==> src/rtl/rect_draw_if.sv <==
// Pixel-sweep bus between the rectangle control FSM (master) and the draw datapath (slave).
// The master drives the load strobes, start pulse and sources; the slave returns the pixel write.
interface rect_draw_if #(
    parameter int X_W      = 8,
    parameter int Y_W      = 7,
    parameter int COLOUR_W = 3
);
    logic                ld_x;
    logic                ld_y;
    logic                start_count;
    logic [X_W-1:0]      coord_in;
    logic [COLOUR_W-1:0] colour_in;
    logic [X_W-1:0]      x_out;
    logic [Y_W-1:0]      y_out;
    logic [COLOUR_W-1:0] colour_out;
    logic                plot;
    logic                busy;
    logic                done;

    modport master (
        output ld_x, ld_y, start_count, coord_in, colour_in,
        input  x_out, y_out, colour_out, plot, busy, done
    );

    modport slave (
        input  ld_x, ld_y, start_count, coord_in, colour_in,
        output x_out, y_out, colour_out, plot, busy, done
    );
endinterface

==> src/rtl/rect_draw_datapath.sv <==
// Sweeps a fixed BOX_W x BOX_H box from a snapshotted origin, one pixel write per cycle.
// Optional macro RECT_CLIP_EN: suppress plot for pixels outside SCREEN_W x SCREEN_H.
module rect_draw_datapath #(
    parameter int X_W      = 8,
    parameter int Y_W      = 7,
    parameter int COLOUR_W = 3,
    parameter int BOX_W    = 4,
    parameter int BOX_H    = 4,
    parameter int SCREEN_W = 160,
    parameter int SCREEN_H = 120
) (
    input  logic        clk,
    input  logic        reset,
    rect_draw_if.slave  bus
);
    localparam int CX_W = (BOX_W > 1) ? $clog2(BOX_W) : 1;
    localparam int CY_W = (BOX_H > 1) ? $clog2(BOX_H) : 1;
    localparam logic [CX_W-1:0] CX_LAST = CX_W'(BOX_W - 1);
    localparam logic [CY_W-1:0] CY_LAST = CY_W'(BOX_H - 1);

    if (BOX_W < 1 || BOX_H < 1 || SCREEN_W < 1 || SCREEN_H < 1 || Y_W > X_W) begin : g_param_check
        $error("rect_draw_datapath: invalid parameter set");
    end

    typedef enum logic [1:0] {IDLE, DRAW, DONE} state_t;

    state_t              state;
    logic [X_W-1:0]      x_reg, x0;
    logic [Y_W-1:0]      y_reg, y0;
    logic [COLOUR_W-1:0] col_reg, c0;
    logic [CX_W-1:0]     cx;
    logic [CY_W-1:0]     cy;
    logic                in_view;

    always_ff @(posedge clk) begin
        if (reset) begin
            state   <= IDLE;
            cx      <= '0;
            cy      <= '0;
            x_reg   <= '0;
            y_reg   <= '0;
            col_reg <= '0;
            x0      <= '0;
            y0      <= '0;
            c0      <= '0;
        end else begin
            // Load registers are independent of the sweep; x0/y0/c0 hold the active box.
            if (bus.ld_x) x_reg <= bus.coord_in;
            if (bus.ld_y) begin
                y_reg   <= bus.coord_in[Y_W-1:0];
                col_reg <= bus.colour_in;
            end
            case (state)
                IDLE: begin
                    if (bus.start_count) begin
                        state <= DRAW;
                        x0    <= x_reg;
                        y0    <= y_reg;
                        c0    <= col_reg;
                        cx    <= '0;
                        cy    <= '0;
                    end
                end
                DRAW: begin
                    if (cx == CX_LAST) begin
                        cx <= '0;
                        if (cy == CY_LAST) state <= DONE;
                        else               cy    <= cy + 1'b1;
                    end else begin
                        cx <= cx + 1'b1;
                    end
                end
                DONE:    state <= IDLE;
                default: state <= IDLE;
            endcase
        end
    end

`ifdef RECT_CLIP_EN
    // Unwrapped sums so that a box running off the right/bottom edge is clipped, not wrapped.
    logic [X_W:0] sum_x;
    logic [Y_W:0] sum_y;
    assign sum_x     = {1'b0, x0} + (X_W+1)'(cx);
    assign sum_y     = {1'b0, y0} + (Y_W+1)'(cy);
    assign in_view   = (sum_x < (X_W+1)'(SCREEN_W)) && (sum_y < (Y_W+1)'(SCREEN_H));
    assign bus.x_out = sum_x[X_W-1:0];
    assign bus.y_out = sum_y[Y_W-1:0];
`else
    assign in_view   = 1'b1;
    assign bus.x_out = x0 + X_W'(cx);
    assign bus.y_out = y0 + Y_W'(cy);
`endif

    assign bus.colour_out = c0;
    assign bus.busy       = (state == DRAW);
    assign bus.plot       = (state == DRAW) && in_view;
    assign bus.done       = (state == DONE);
endmodule
==> src/flat_wrapper.sv <==
// flat-port wrapper written by rule: the top's interface ports become plain ports
module rect_draw_datapath_flat 
#(
    parameter int X_W      = 8,
    parameter int Y_W      = 7,
    parameter int COLOUR_W = 3,
    parameter int BOX_W    = 4,
    parameter int BOX_H    = 4,
    parameter int SCREEN_W = 160,
    parameter int SCREEN_H = 120
)
  (clk, reset, bus_ld_x, bus_ld_y, bus_start_count, bus_coord_in, bus_colour_in, bus_x_out, bus_y_out, bus_colour_out, bus_plot, bus_busy, bus_done);
  rect_draw_if #(.X_W(X_W), .Y_W(Y_W), .COLOUR_W(COLOUR_W)) bus_i ();
  input  logic clk;
  input  logic reset;
  input wire logic [$bits(bus_i.ld_x)-1:0] bus_ld_x;
  input wire logic [$bits(bus_i.ld_y)-1:0] bus_ld_y;
  input wire logic [$bits(bus_i.start_count)-1:0] bus_start_count;
  input wire logic [$bits(bus_i.coord_in)-1:0] bus_coord_in;
  input wire logic [$bits(bus_i.colour_in)-1:0] bus_colour_in;
  output wire logic [$bits(bus_i.x_out)-1:0] bus_x_out;
  output wire logic [$bits(bus_i.y_out)-1:0] bus_y_out;
  output wire logic [$bits(bus_i.colour_out)-1:0] bus_colour_out;
  output wire logic [$bits(bus_i.plot)-1:0] bus_plot;
  output wire logic [$bits(bus_i.busy)-1:0] bus_busy;
  output wire logic [$bits(bus_i.done)-1:0] bus_done;
  assign bus_i.ld_x = bus_ld_x;
  assign bus_i.ld_y = bus_ld_y;
  assign bus_i.start_count = bus_start_count;
  assign bus_i.coord_in = bus_coord_in;
  assign bus_i.colour_in = bus_colour_in;
  assign bus_x_out = bus_i.x_out;
  assign bus_y_out = bus_i.y_out;
  assign bus_colour_out = bus_i.colour_out;
  assign bus_plot = bus_i.plot;
  assign bus_busy = bus_i.busy;
  assign bus_done = bus_i.done;
  rect_draw_datapath #(.X_W(X_W), .Y_W(Y_W), .COLOUR_W(COLOUR_W), .BOX_W(BOX_W), .BOX_H(BOX_H), .SCREEN_W(SCREEN_W), .SCREEN_H(SCREEN_H)) u_core (.clk(clk), .reset(reset), .bus(bus_i));
endmodule
==> config.mk <==
export PLATFORM = ihp-sg13g2
export DESIGN_NAME = rect_draw_datapath_flat
export DESIGN_NICKNAME = d
export VERILOG_FILES = /design/src/rtl/rect_draw_if.sv /design/src/rtl/rect_draw_datapath.sv /design/src/flat_wrapper.sv
export SDC_FILE = /design/constraint.sdc
export NUM_CORES = 1
export LEC_CHECK = 0
export ABC_AREA = 1
export ABC_CLOCK_PERIOD_IN_PS = 1400
export BUFFER_PORTS_ARGS = -buffer_cell sg13g2_buf_2
export CELL_PAD_IN_SITES_DETAIL_PLACEMENT = 1
export CELL_PAD_IN_SITES_GLOBAL_PLACEMENT = 2
export CORE_ASPECT_RATIO = 0.7
export CORE_MARGIN = 18
export CORE_UTILIZATION = 37
export CTS_BUF_LIST = sg13g2_buf_8
export DETAILED_ROUTE_END_ITERATION = 12
export GPL_TIMING_DRIVEN = 1
export MAX_ROUTING_LAYER = Metal4
export PLACE_DENSITY = 0.91
export SYNTH_ARGS = -nofsm -noshare
export SYNTH_HDL_FRONTEND = slang
export SYNTH_SLANG_ARGS = --single-unit
==> constraint.sdc <==
create_clock -name clk -period 1.4 [get_ports clk]
set_input_delay 0.28 -clock clk [delete_from_list [all_inputs] [get_ports clk]]
set_output_delay 0.28 -clock clk [all_outputs]
set_load 0.05 [all_outputs]
# Yosys cells after proc, flatten, opt, wreduce, memory -nomap -nowiden
# Cells that the tools add are included.
# Widths: inputs -> output; s select.
[word_totals]
ram_bits = 0
register_bits = 42
elab_cells = 37
latchBits = 0
romBits = 0
n_memories = 0
[classes]
n_eq_ne = 8
n_mux = 10
n_shift = 0
mul = 0
reduce_logical = 6
magnitude_cmp = 0
div = 0
addsub = 4
bitwise_logic = 0
[op_table]
columns = ["cell", "n"]
rows = [
  ["$mux 2", 7],
  ["$pmux 2 s2", 3],
  ["$add 8x2->8", 1],
  ["$add 7x2->7", 1],
  ["$eq 2x2->1 const B", 3],
  ["$add 2x1->2 const B", 2],
  ["$ne 2x1->1 const B", 2],
  ["$ne 2x2->1 const B", 2],
  ["$reduce_and 2->1", 2],
  ["$reduce_and 4->1", 1],
  ["$reduce_and 3->1", 1],
  ["$eq 2x1->1 const B", 1],
  ["$logic_not 2->1", 1],
  ["$reduce_bool 2->1", 1],
]

# Logic depth before layout (Yosys ltp)
# Gate-level depths: netlist of run 1.
[logic_depth]
depth_word = 4
depth_mapped = 9
ltp_nobuf = 9

# Worst setup path before layout of run 1
# Ideal clock, no wire load.
[synth_timing]
path_kind = "reg2out"
startpoint = "reg u_core.cx[0]"
endpoint = "out bus_x_out[6]"
path_buffers = 0
t_required_ns = 1.120
arrival_ns = 1.139
stages_incl_launch_ff = 6
slack_ns = -0.019
cell_sequence = "dfrbpq_1 > nand2_2 > o21ai_1 > nand3_1 > nor3_2 > xor2_1"
[synth_between]
elab_chain_cells = 1
[synth_lines]
columns = ["item", "line", "text"]
rows = [
  ["start: declaration", "rect_draw_datapath.sv:31", "logic [CX_W-1:0] cx;"],
  ["start signal: assignment", "rect_draw_datapath.sv:70", "cx <= cx + 1'b1;"],
  ["$add 8x2->8", "rect_draw_datapath.sv:90", "assign bus.x_out = x0 + X_W'(cx);"],
  ["end: declaration", "flat_wrapper.sv:21", "output wire logic [$bits(bus_i.x_out)-1:0] bus_x_out;"],
]
# Every way passes these cells.

# Worst setup path in the final report of run 1
# Ends and elaborated chain as after synthesis.

==> flow_metrics.py, run 1 <==
metrics = {
    "routing": {
        "wl_per_cell_um": 20.4,
        "antenna_left": 0,
        "drt_first_pass_iters": 4,
        "num_vias": 1644,
        "drc": 0,
        "initialDrtViolationCount": 39,
        "routed_wl_mm": 6.78,
        "via_per_inst": 4.95,
    },
    "critical_path": {
        "timing.rr.end": "u_core.cy[1]",
        "arrival_ns": 1.13,
        "path_class": "register to primary output",
        "crit_path_end_kind": "primary output",
        "r2r-start": "u_core.cx[0]",
        "cp-start-kind": "register",
        "required_ns": 1.12,
        "ff2ff_path_depth": 10,
        "regToRegSetupSlack_ns": 0.25,
        "crit_fanout": 3,
    },
    "sta": {
        "hold_violations": 0,
        "setup_ws_ns": -0.0117,
        "relSlewSlack_pct": 93.3,
        "drv_fanout": 0,
        "final_max_slew_viol_count": 0,
        "rsz0062_at_grt": "yes",
        "finalCriticalPeriod_ns": 1.41,
        "fmax_ghz": 0.708,
        "setup_viol_count_final": 1,
        "skew_ns": 0.00294,
        "holdWs_ns": 0.253,
        "tns_ns": -0.0117,
        "finalCritPeriodShare_pct": 101,
        "tightest_slew_ns": 0.167,
    },
    "floorplan": {
        "pin_count": 37,
        "n_tap_cell": 0,
        "die_w_um": 153,
        "start_util_pct": 38.3,
        "die_h_um": 118,
        "dieArea_um2": 18000,
        "num_rows": 21,
        "coreArea_um2": 9220,
    },
    "clock_tree": {
        "htreeDepth": 3,
        "clockRootBuffer": "buf_8",
        "hold_buffers": 0,
        "cts_tree": "done",
        "clk_latency_ns": 0.17,
        "clk_pin_slew_ns": 0.03,
        "cts.sinks": 42,
        "clk_path_buf_depth": 2,
        "numCtsBuffers": 9,
    },
    "logic_synthesis": {
        "ys_seq_elements": 42,
        "synth_xor_area_share_pct": 4.93,
        "synth_compound_area_share_pct": 20.8,
        "yosysTopAreaCell": "dfrbpq_1",
        "syn_avg_cell_area_um2": 16.4,
        "synth_top_cell_area_share_pct": 58.2,
        "synth_cell_types": 16,
        "synthMuxAreaShare_pct": 0,
        "netlist_instances": 215,
        "ys_seq_area_share_pct": 58.2,
        "yosysWarnings": 1,
        "synthSimpleGateAreaFrac_pct": 8.88,
        "syn_area_um2": 3530,
        "synth_comb_area_leader": "compound AO/OA/AOI/OAI gates",
        "yosys-top-cells-area": "dfrbpq_1 (58%), a21oi_1 (11%), o21ai_1 (10%)",
    },
    "placed_design": {
        "dp_cells": 301,
        "place_hpwl_mm": 5.07,
        "io_buffers": 36,
        "placed_area_um2": 4230,
        "dp_slack_ns": 0.0510,
        "gp_congestion": 0.583,
    },
    "grt": {
        "grt_use_total_pct": 7.59,
        "grt_max_degree": 9,
        "overflow": 0,
        "grt_pass1_vias": 1783,
        "antenna_found_initial": 0,
        "grt_pass1_wl_mm": 10.9,
    },
    "worst_hold_path": {
        "hold_path.startpoint": "reset",
        "hold_path.class": "input pin to register",
        "holdPathEnd": "u_core.state[0]",
        "min_path_cells": 2,
    },
    "cells_and_area": {
        "final_common_cell": "tiehi",
        "layout_common_cells": "tiehi (42), o21ai_1 (40), a21oi_1 (40), inv_1 (39), dfrbpq_1 (34)",
        "fin_nets": 343,
        "layout.area.seq_um2": 2070,
        "drive_above_1_share_pct": 19.6,
        "design_area_um2": 4740,
        "diodes": 0,
        "synthToLayoutAreaGrowth_pct": 34.0,
        "multi_input_area_um2": 1250,
        "fillCellCount": 644,
        "final_util_pct": 51.4,
        "fin_cells": 332,
    },
    "power_and_ir_drop": {
        "power_mw": 2.97,
        "total_leakage_power_nw": 274,
        "ir_drop_mv": 8.89,
        "p_per_area_nw_per_um2": 626,
    },
    "outcome": {
        "status": "finished with violations",
        "violations": "setup timing",
    },
    "flow_run": {
        "drv_cap": 0,
    },
}
## how the worst max path moves through the flow
| stage | from | endpoint | slack [ns] | cells after the start |
|---|---|---|---|---|
| 2_1_floorplan | u_core.cx[0] | bus_x_out[6] | -0.01 | 5 |
| 6_report | u_core.cx[0] | bus_x_out[6] | -0.01 | 6 |
| 3_5_place_dp | u_core.y0[0] | bus_y_out[6] | 0.05 | 7 |
| 5_1_grt | u_core.cx[0] | bus_x_out[6] | -0.12 | 6 |
| 4_1_cts | u_core.cy[0] | bus_y_out[6] | -0.02 | 7 |
| 3_3_place_gp | u_core.cx[0] | bus_x_out[7] | 0.14 | 7 |
## synth_stat cells (all sizes together)
| library cell | count |
|---|---|
| nand3 | 5 |
| xnor2 | 6 |
| inv | 32 |
| nor2b | 8 |
| tiehi | 1 |
| nor2 | 8 |
| and2 | 1 |
| a21oi | 41 |
| xor2 | 6 |
| nand2 | 10 |
| buf | 10 |
| dfrbpq | 42 |
| o21ai | 40 |
| nor3 | 5 |
## kinds of logic (layout without fill, tap and decap cells)
family	count (synthesis)	count (layout)
xor+xnor	12	12
simple gates	37	37
compound gates	81	81
other cells	1	42
buf+inv	42	118
flops	42	42
## cell type report
class | instances | share of cell area (%)
Tie cell | 42 | 6.43
Inverter | 32 | 3.68
Sequential cell | 42 | 43.7
Clock inverter | 7 | 0.804
Multi-Input combinational cell | 130 | 26.4
Clock buffer | 9 | 4.48
Timing Repair Buffer | 70 | 14.5
## metal layers
layer	routed length (um)	up-vias	track usage (%)	part of all wire, %
Metal2	3740	705	13.8	55
Metal1	-	927	-	-
Metal4	76	0	0	1.1
Metal3	2960	12	8.64	44
Metal5	0	-	-	0
## where the power goes
group,switching (mW),internal [mW],total (mW)
Sequential,0.0393,1.74,1.77
Combinational,0.244,0.137,0.381
Clock,0.323,0.487,0.810
## timing repair
action,CTS,global route
setup buffers,13,4
pin swaps,11,7
endpoints found under the setup margin,5,9
gates resized for setup,13,15
## worst max-delay path, stage by stage (launching register included)
cell and delay [ns]:
dfrbpq_2 0.19, nand2_2 0.05, o21ai_1 0.12, nand3_1 0.17, nor3_2 0.14, xor2_1 0.17
buf_8 0.12
(Power assumes the default switching activity.)
==> run 2: changes to the inputs <==
--- a/config.mk
+++ b/config.mk
@@ -14,10 +14,12 @@
 export CORE_MARGIN = 18
 export CORE_UTILIZATION = 37
 export CTS_BUF_LIST = sg13g2_buf_8
+export CTS_CLUSTER_DIAMETER = 50
 export DETAILED_ROUTE_END_ITERATION = 12
 export GPL_TIMING_DRIVEN = 1
 export MAX_ROUTING_LAYER = Metal4
-export PLACE_DENSITY = 0.91
+export PLACE_DENSITY_LB_ADDON = 0.08
+export SKIP_LAST_GASP = 1
 export SYNTH_ARGS = -nofsm -noshare
 export SYNTH_HDL_FRONTEND = slang
 export SYNTH_SLANG_ARGS = --single-unit
==> run 2 against run 1 <==
  * The flow still finishes with violations (setup timing)
  * Die area unchanged
  * Largest power group unchanged
  * Fmax decreased by 1.0%
  * Register-to-register slack improved by 0.09 ns
==> flow_metrics.py, run 2 (same netlist as run 1, synthesis figures left out) <==
metrics = {
    "outcome": {
        "status": "finished with violations",
        "violations": "setup timing",
    },
    "power_and_ir_drop": {
        "p_per_area_nw_per_um2": 621,
        "ir_drop_mv": 5.67,
        "clockPowerShare_pct": 27.0,
        "total_leakage_power_nw": 270,
        "power_mw": 2.94,
        "seqPwrFrac_pct": 60.2,
        "internal_power_mw": 2.35,
        "p_sw_share_pct": 20.1,
        "pwr-share-comb_pct": 12.7,
        "switchingPower_mw": 0.593,
    },
    "sta": {
        "relSlewSlack_pct": 93.1,
        "final_max_slew_viol_count": 0,
        "fmax_ghz": 0.701,
        "hold_violations": 0,
        "setup_viol_count_final": 2,
        "drv_fanout": 0,
        "setup_ws_ns": -0.0267,
        "finalCriticalPeriod_ns": 1.43,
        "rsz0062_at_grt": "yes",
        "tightest_slew_ns": 0.173,
        "skew_ns": 0.00311,
        "finalCritPeriodShare_pct": 102,
    },
    "placed_design": {
        "dp_slack_ns": 0.0952,
        "gp_congestion": 0.591,
        "io_buffers": 36,
        "placed_area_um2": 4240,
        "place_hpwl_mm": 5.14,
        "dp_cells": 303,
    },
    "clock_tree": {
        "clk_pin_slew_ns": 0.03,
        "cts_tree": "done",
        "clk_path_buf_depth": 2,
        "hold_buffers": 0,
        "clk_latency_ns": 0.17,
        "cts.sinks": 42,
        "clockRootBuffer": "buf_8",
        "htreeDepth": 3,
        "numCtsBuffers": 9,
    },
    "routing": {
        "via_per_inst": 4.88,
        "routed_wl_mm": 6.80,
        "drc": 0,
        "wl_per_cell_um": 20.3,
        "antenna_left": 0,
        "drt_first_pass_iters": 4,
        "num_vias": 1635,
        "initialDrtViolationCount": 39,
    },
    "grt": {
        "antenna_found_initial": 0,
        "globalRoutemetal2Util_pct": 13.4,
        "groute.layer.metal3.usage_pct": 8.80,
        "grt_pass1_wl_mm": 11.0,
        "overflow": 0,
        "busiest_layer": "Metal2",
        "grt_pass1_vias": 1804,
        "grt_util_metal4_pct": 0,
        "grt_use_total_pct": 7.55,
        "grt_max_degree": 9,
    },
    "critical_path": {
        "path_class": "register to primary output",
        "regToRegSetupSlack_ns": 0.34,
        "r2r-start": "u_core.cx[0]",
        "cp-start-kind": "register",
        "cpPeakStageDelay_ns": 0.19,
        "crit_path_end_kind": "primary output",
        "timing.rr.end": "u_core.cy[1]",
        "crit_fanout": 3,
        "path_cells": "nand2_2 -> o21ai_1 -> nand3_1 -> buf_4 -> nor3_2 -> xor2_1 -> buf_8",
        "cp_slowest_cell": "dfrbpq_2",
        "ff2ff_path_depth": 9,
        "arrival_ns": 1.15,
        "required_ns": 1.12,
        "critPathLaunch": "u_core.cx[0]",
    },
    "cells_and_area": {
        "synthToLayoutAreaGrowth_pct": 34.0,
        "drive_above_1_share_pct": 19.4,
        "final_common_cell": "tiehi",
        "fin_cells": 335,
        "layout_common_cells": "tiehi (42), a21oi_1 (41), o21ai_1 (40), inv_1 (38), buf_1 (36)",
        "fin_nets": 347,
        "diodes": 0,
        "final_util_pct": 51.4,
        "design_area_um2": 4740,
    },
    "worst_hold_path": {
        "min_path_cells": 2,
        "holdPathEnd": "u_core.state[0]",
        "hold_path.class": "input pin to register",
        "hold_path.startpoint": "reset",
    },
    "floorplan": {
        "num_rows": 21,
        "die_w_um": 153,
        "pin_count": 37,
        "die_h_um": 118,
        "dieArea_um2": 18000,
        "start_util_pct": 38.3,
        "coreArea_um2": 9220,
        "n_tap_cell": 0,
    },
    "flow_run": {
        "drv_cap": 0,
    },
}
==> run 2: how the worst max path moves through the flow <==
| stage | slack, ns | cells after the start | to |
|---|---|---|---|
| 2_1_floorplan | -0.01 | 5 | bus_x_out[6] |
| 3_3_place_gp | 0.14 | 7 | bus_x_out[7] |
| 3_5_place_dp | 0.1 | 7 | bus_y_out[6] |
| 4_1_cts | -0.02 | 7 | bus_y_out[6] |
| 5_1_grt | -0.13 | 7 | bus_x_out[6] |
| 6_report | -0.03 | 7 | bus_x_out[6] |
==> run 2: power groups by stage <==
stage / Combinational [mW] / Clock [mW] / Sequential, mW
2_1_floorplan: 0.222 / 0 / 1.79
3_3_place_gp: 0.333 / 0 / 1.78
3_5_place_dp: 0.337 / 0 / 1.79
4_1_cts: 0.364 / 0.813 / 1.77
5_1_grt: 0.415 / 0.859 / 1.78
6_report: 0.375 / 0.796 / 1.77
==> run 2: repair_timing <==
item	4_1_cts	5_1_grt
pin swaps	13	11
setup endpoints to repair	6	9
setup buffers	11	7
gates resized for setup	16	10
==> run 2: metal layers <==
layer	up-vias	wire, um
Metal5	-	0
Metal4	0	43
Metal3	12	3040
Metal2	685	3710
Metal1	938	-
==> run 2: area by class of cell <==
type	count	area, um^2
multi-input combinational	130	1250
fill	656	4480
sequential	42	2070
tie	42	305
inverter	32	174
clock inverter	6	32.7
timing repair buffer	74	689
clock buffer	9	212
==> run 2: critical path: cells and delay by family, from the launching register on <==
family / cells / cell delay [ns]
AO/OA/AOI/OAI: 1 / 0.13
XOR/XNOR: 1 / 0.17
buffers and inverters: 2 / 0.22
flip-flops: 1 / 0.19
AND/OR/NAND/NOR: 3 / 0.27
==> run 2: metrics by stage <==
stage	hold slack, ns	TNS [ns]
3_5_place_dp	0.283	0
6_report	0.255	-0.0270
5_1_grt	0.249	-0.659
3_3_place_gp	0.277	0
4_1_cts	0.247	-0.0268
2_1_floorplan	0.267	-0.0149
==> run 3: changes to the inputs <==
--- a/config.mk
+++ b/config.mk
@@ -10,16 +10,18 @@
 export BUFFER_PORTS_ARGS = -buffer_cell sg13g2_buf_2
 export CELL_PAD_IN_SITES_DETAIL_PLACEMENT = 1
 export CELL_PAD_IN_SITES_GLOBAL_PLACEMENT = 2
-export CORE_ASPECT_RATIO = 0.7
+export CORE_ASPECT_RATIO = 1.1
 export CORE_MARGIN = 18
 export CORE_UTILIZATION = 37
 export CTS_BUF_LIST = sg13g2_buf_8
 export CTS_CLUSTER_DIAMETER = 50
+export CTS_CLUSTER_SIZE = 8
 export DETAILED_ROUTE_END_ITERATION = 12
 export GPL_TIMING_DRIVEN = 1
 export MAX_ROUTING_LAYER = Metal4
 export PLACE_DENSITY_LB_ADDON = 0.08
 export SKIP_LAST_GASP = 1
+export SLEW_MARGIN = 0
 export SYNTH_ARGS = -nofsm -noshare
 export SYNTH_HDL_FRONTEND = slang
 export SYNTH_SLANG_ARGS = --single-unit
==> run 3 against run 2 <==
  * The run still ends with setup timing unresolved
  * Cell count shrank 2.7%
  * Die area fell by 0.58%
  * Fmax increased by 1.8%
  * Register-to-register slack worse by 0.02 ns
  * Sequential power hardly changed
  * Clock-buffer cell count unchanged
  * Clock power increased by 0.9%
  * Combinational power down 2%
  * Critical path type unchanged
  * Critical endpoint unchanged
  * Largest cell class unchanged
  * Highest routed layer is now Metal3
==> flow_metrics.py, run 3 (same netlist as run 1, synthesis figures left out) <==
metrics = {
    "cells_and_area": {
        "drive_above_1_share_pct": 19.6,
        "layout_common_cells": "tiehi (42), a21oi_1 (41), o21ai_1 (40), inv_1 (38), dfrbpq_1 (34)",
        "synthToLayoutAreaGrowth_pct": 32.6,
        "final_util_pct": 51.5,
        "diodes": 0,
        "fin_nets": 338,
        "design_area_um2": 4690,
        "final_common_cell": "tiehi",
    },
    "clock_tree": {
        "htreeDepth": 3,
        "clockRootBuffer": "buf_8",
        "hold_buffers": 0,
        "clk_pin_slew_ns": 0.03,
        "clk_latency_ns": 0.17,
        "numCtsBuffers": 9,
        "cts.sinks": 42,
        "cts_tree": "done",
        "clk_path_buf_depth": 2,
    },
    "grt": {
        "globalRoutemetal2Util_pct": 12.9,
        "overflow": 0,
        "grt_max_degree": 9,
        "grt_use_total_pct": 7.10,
        "groute.layer.metal3.usage_pct": 8.16,
        "grt_pass1_wl_mm": 10.3,
        "antenna_found_initial": 0,
        "busiest_layer": "Metal2",
        "grt_pass1_vias": 1761,
        "grt_util_metal4_pct": 0,
    },
    "sta": {
        "hold_violations": 0,
        "fmax_ghz": 0.713,
        "setup_ws_ns": -0.00200,
        "setup_viol_count_final": 1,
        "finalCritPeriodShare_pct": 100,
        "rsz0062_at_grt": "yes",
        "relSlewSlack_pct": 92.8,
        "skew_ns": 0.00188,
        "finalCriticalPeriod_ns": 1.40,
        "drv_fanout": 0,
        "final_max_slew_viol_count": 0,
        "tightest_slew_ns": 0.181,
    },
    "routing": {
        "wl_per_cell_um": 19.2,
        "initialDrtViolationCount": 53,
        "drt_first_pass_iters": 4,
        "drc": 0,
        "routed_wl_mm": 6.27,
        "wl_metal3_mm": 2.68,
        "num_vias": 1563,
        "wl_metal4_um": 0,
        "antenna_left": 0,
        "metal2_length_mm": 3.59,
        "via_per_inst": 4.79,
    },
    "flow_run": {
        "drv_cap": 0,
    },
    "floorplan": {
        "die_h_um": 139,
        "n_tap_cell": 0,
        "num_rows": 26,
        "die_w_um": 129,
        "start_util_pct": 38.8,
        "dieArea_um2": 17900,
        "coreArea_um2": 9100,
        "pin_count": 37,
    },
    "critical_path": {
        "regToRegSetupSlack_ns": 0.32,
        "cp_slowest_cell": "dfrbpq_2",
        "crit_path_end_kind": "primary output",
        "path_buf_inv": 1,
        "ff2ff_path_depth": 5,
        "timing.rr.end": "u_core.bus.colour_out[2]",
        "cp-start-kind": "register",
        "arrival_ns": 1.12,
        "crit_family": "simple AND/OR/NAND/NOR gates",
        "required_ns": 1.12,
        "cpPeakStageDelay_ns": 0.19,
        "r2r-start": "u_core.state[0]",
        "crit_fanout": 3,
        "path_cells": "nand2_2 -> o21ai_1 -> nand3_1 -> nor3_2 -> xor2_1 -> buf_8",
        "path_class": "register to primary output",
    },
    "worst_hold_path": {
        "holdPathEnd": "u_core.state[0]",
        "hold_path.startpoint": "reset",
        "min_path_cells": 2,
        "hold_path.class": "input pin to register",
    },
    "outcome": {
        "status": "finished with violations",
        "violations": "setup timing",
    },
    "placed_design": {
        "io_buffers": 36,
        "place_hpwl_mm": 4.82,
        "gp_congestion": 0.581,
        "placed_area_um2": 4250,
    },
    "power_and_ir_drop": {
        "power_mw": 2.94,
        "p_per_area_nw_per_um2": 627,
        "total_leakage_power_nw": 270,
        "ir_drop_mv": 5.02,
    },
}
## run 3: changes by cell type in the layout (fill, tap and decap cells not counted)
cell | before | now
nor2_1 | 4 | 7
nor2b_2 | 1 | 2
nor2b_1 | 7 | 6
nor2_2 | 4 | 1
nand2_1 | 6 | 7
buf_8 | 14 | 16
buf_4 | 2 | 1
buf_2 | 31 | 32
buf_1 | 36 | 25
nand2_2 | 4 | 3
## run 3: timing repair
item                                    CTS  global route
pin swaps                                11             6
endpoints found under the setup margin    5             7
setup buffers                             5             5
resized for setup                        12            13
## run 3: final cells by class
cell class / count / area, um^2
sequential: 42 / 2070
timing repair buffer: 65 / 651
clock buffer: 9 / 212
tie: 42 / 305
clock inverter: 6 / 32.7
multi-input combinational: 130 / 1240
fill: 640 / 4420
inverter: 32 / 174
## run 3: worst max path at each step
| stage | start | to | slack [ns] | cells after the start |
|---|---|---|---|---|
| floorplan | u_core.cx[0] | bus_x_out[6] | -0.01 | 5 |
| global placement | u_core.cx[0] | bus_x_out[7] | 0.12 | 7 |
| detailed placement | u_core.cx[0] | bus_x_out[6] | 0.09 | 6 |
| CTS | u_core.cx[0] | bus_x_out[6] | -0.04 | 6 |
| global route | u_core.cx[0] | bus_x_out[7] | -0.13 | 8 |
| finish | u_core.cx[0] | bus_x_out[6] | -0.002 | 6 |
## run 3: report_power, final
part           total [mW]  internal, mW  switching (mW)
registers            1.77          1.74          0.0350
logic               0.368         0.131           0.237
clock network       0.803         0.485           0.318
## run 3: stage by stage
stage                     worst slack, ns  hold slack [ns]  instances  setup TNS (ns)
after global routing               -0.135            0.252        326          -0.499
final                            -0.00200            0.254        326        -0.00200
after global placement              0.120            0.274        301               0
after floorplan                   -0.0149            0.267        256         -0.0149
after CTS                         -0.0419            0.248        321         -0.0730
after detailed placement           0.0932            0.279        301               0
## run 3: routing by layer
metal / part of all wire (%) / vias to the layer above
Metal2: 57 / 648
Metal1: - / 915
Metal4: 0 / 0
Metal3: 43 / 0
Metal5: 0 / -
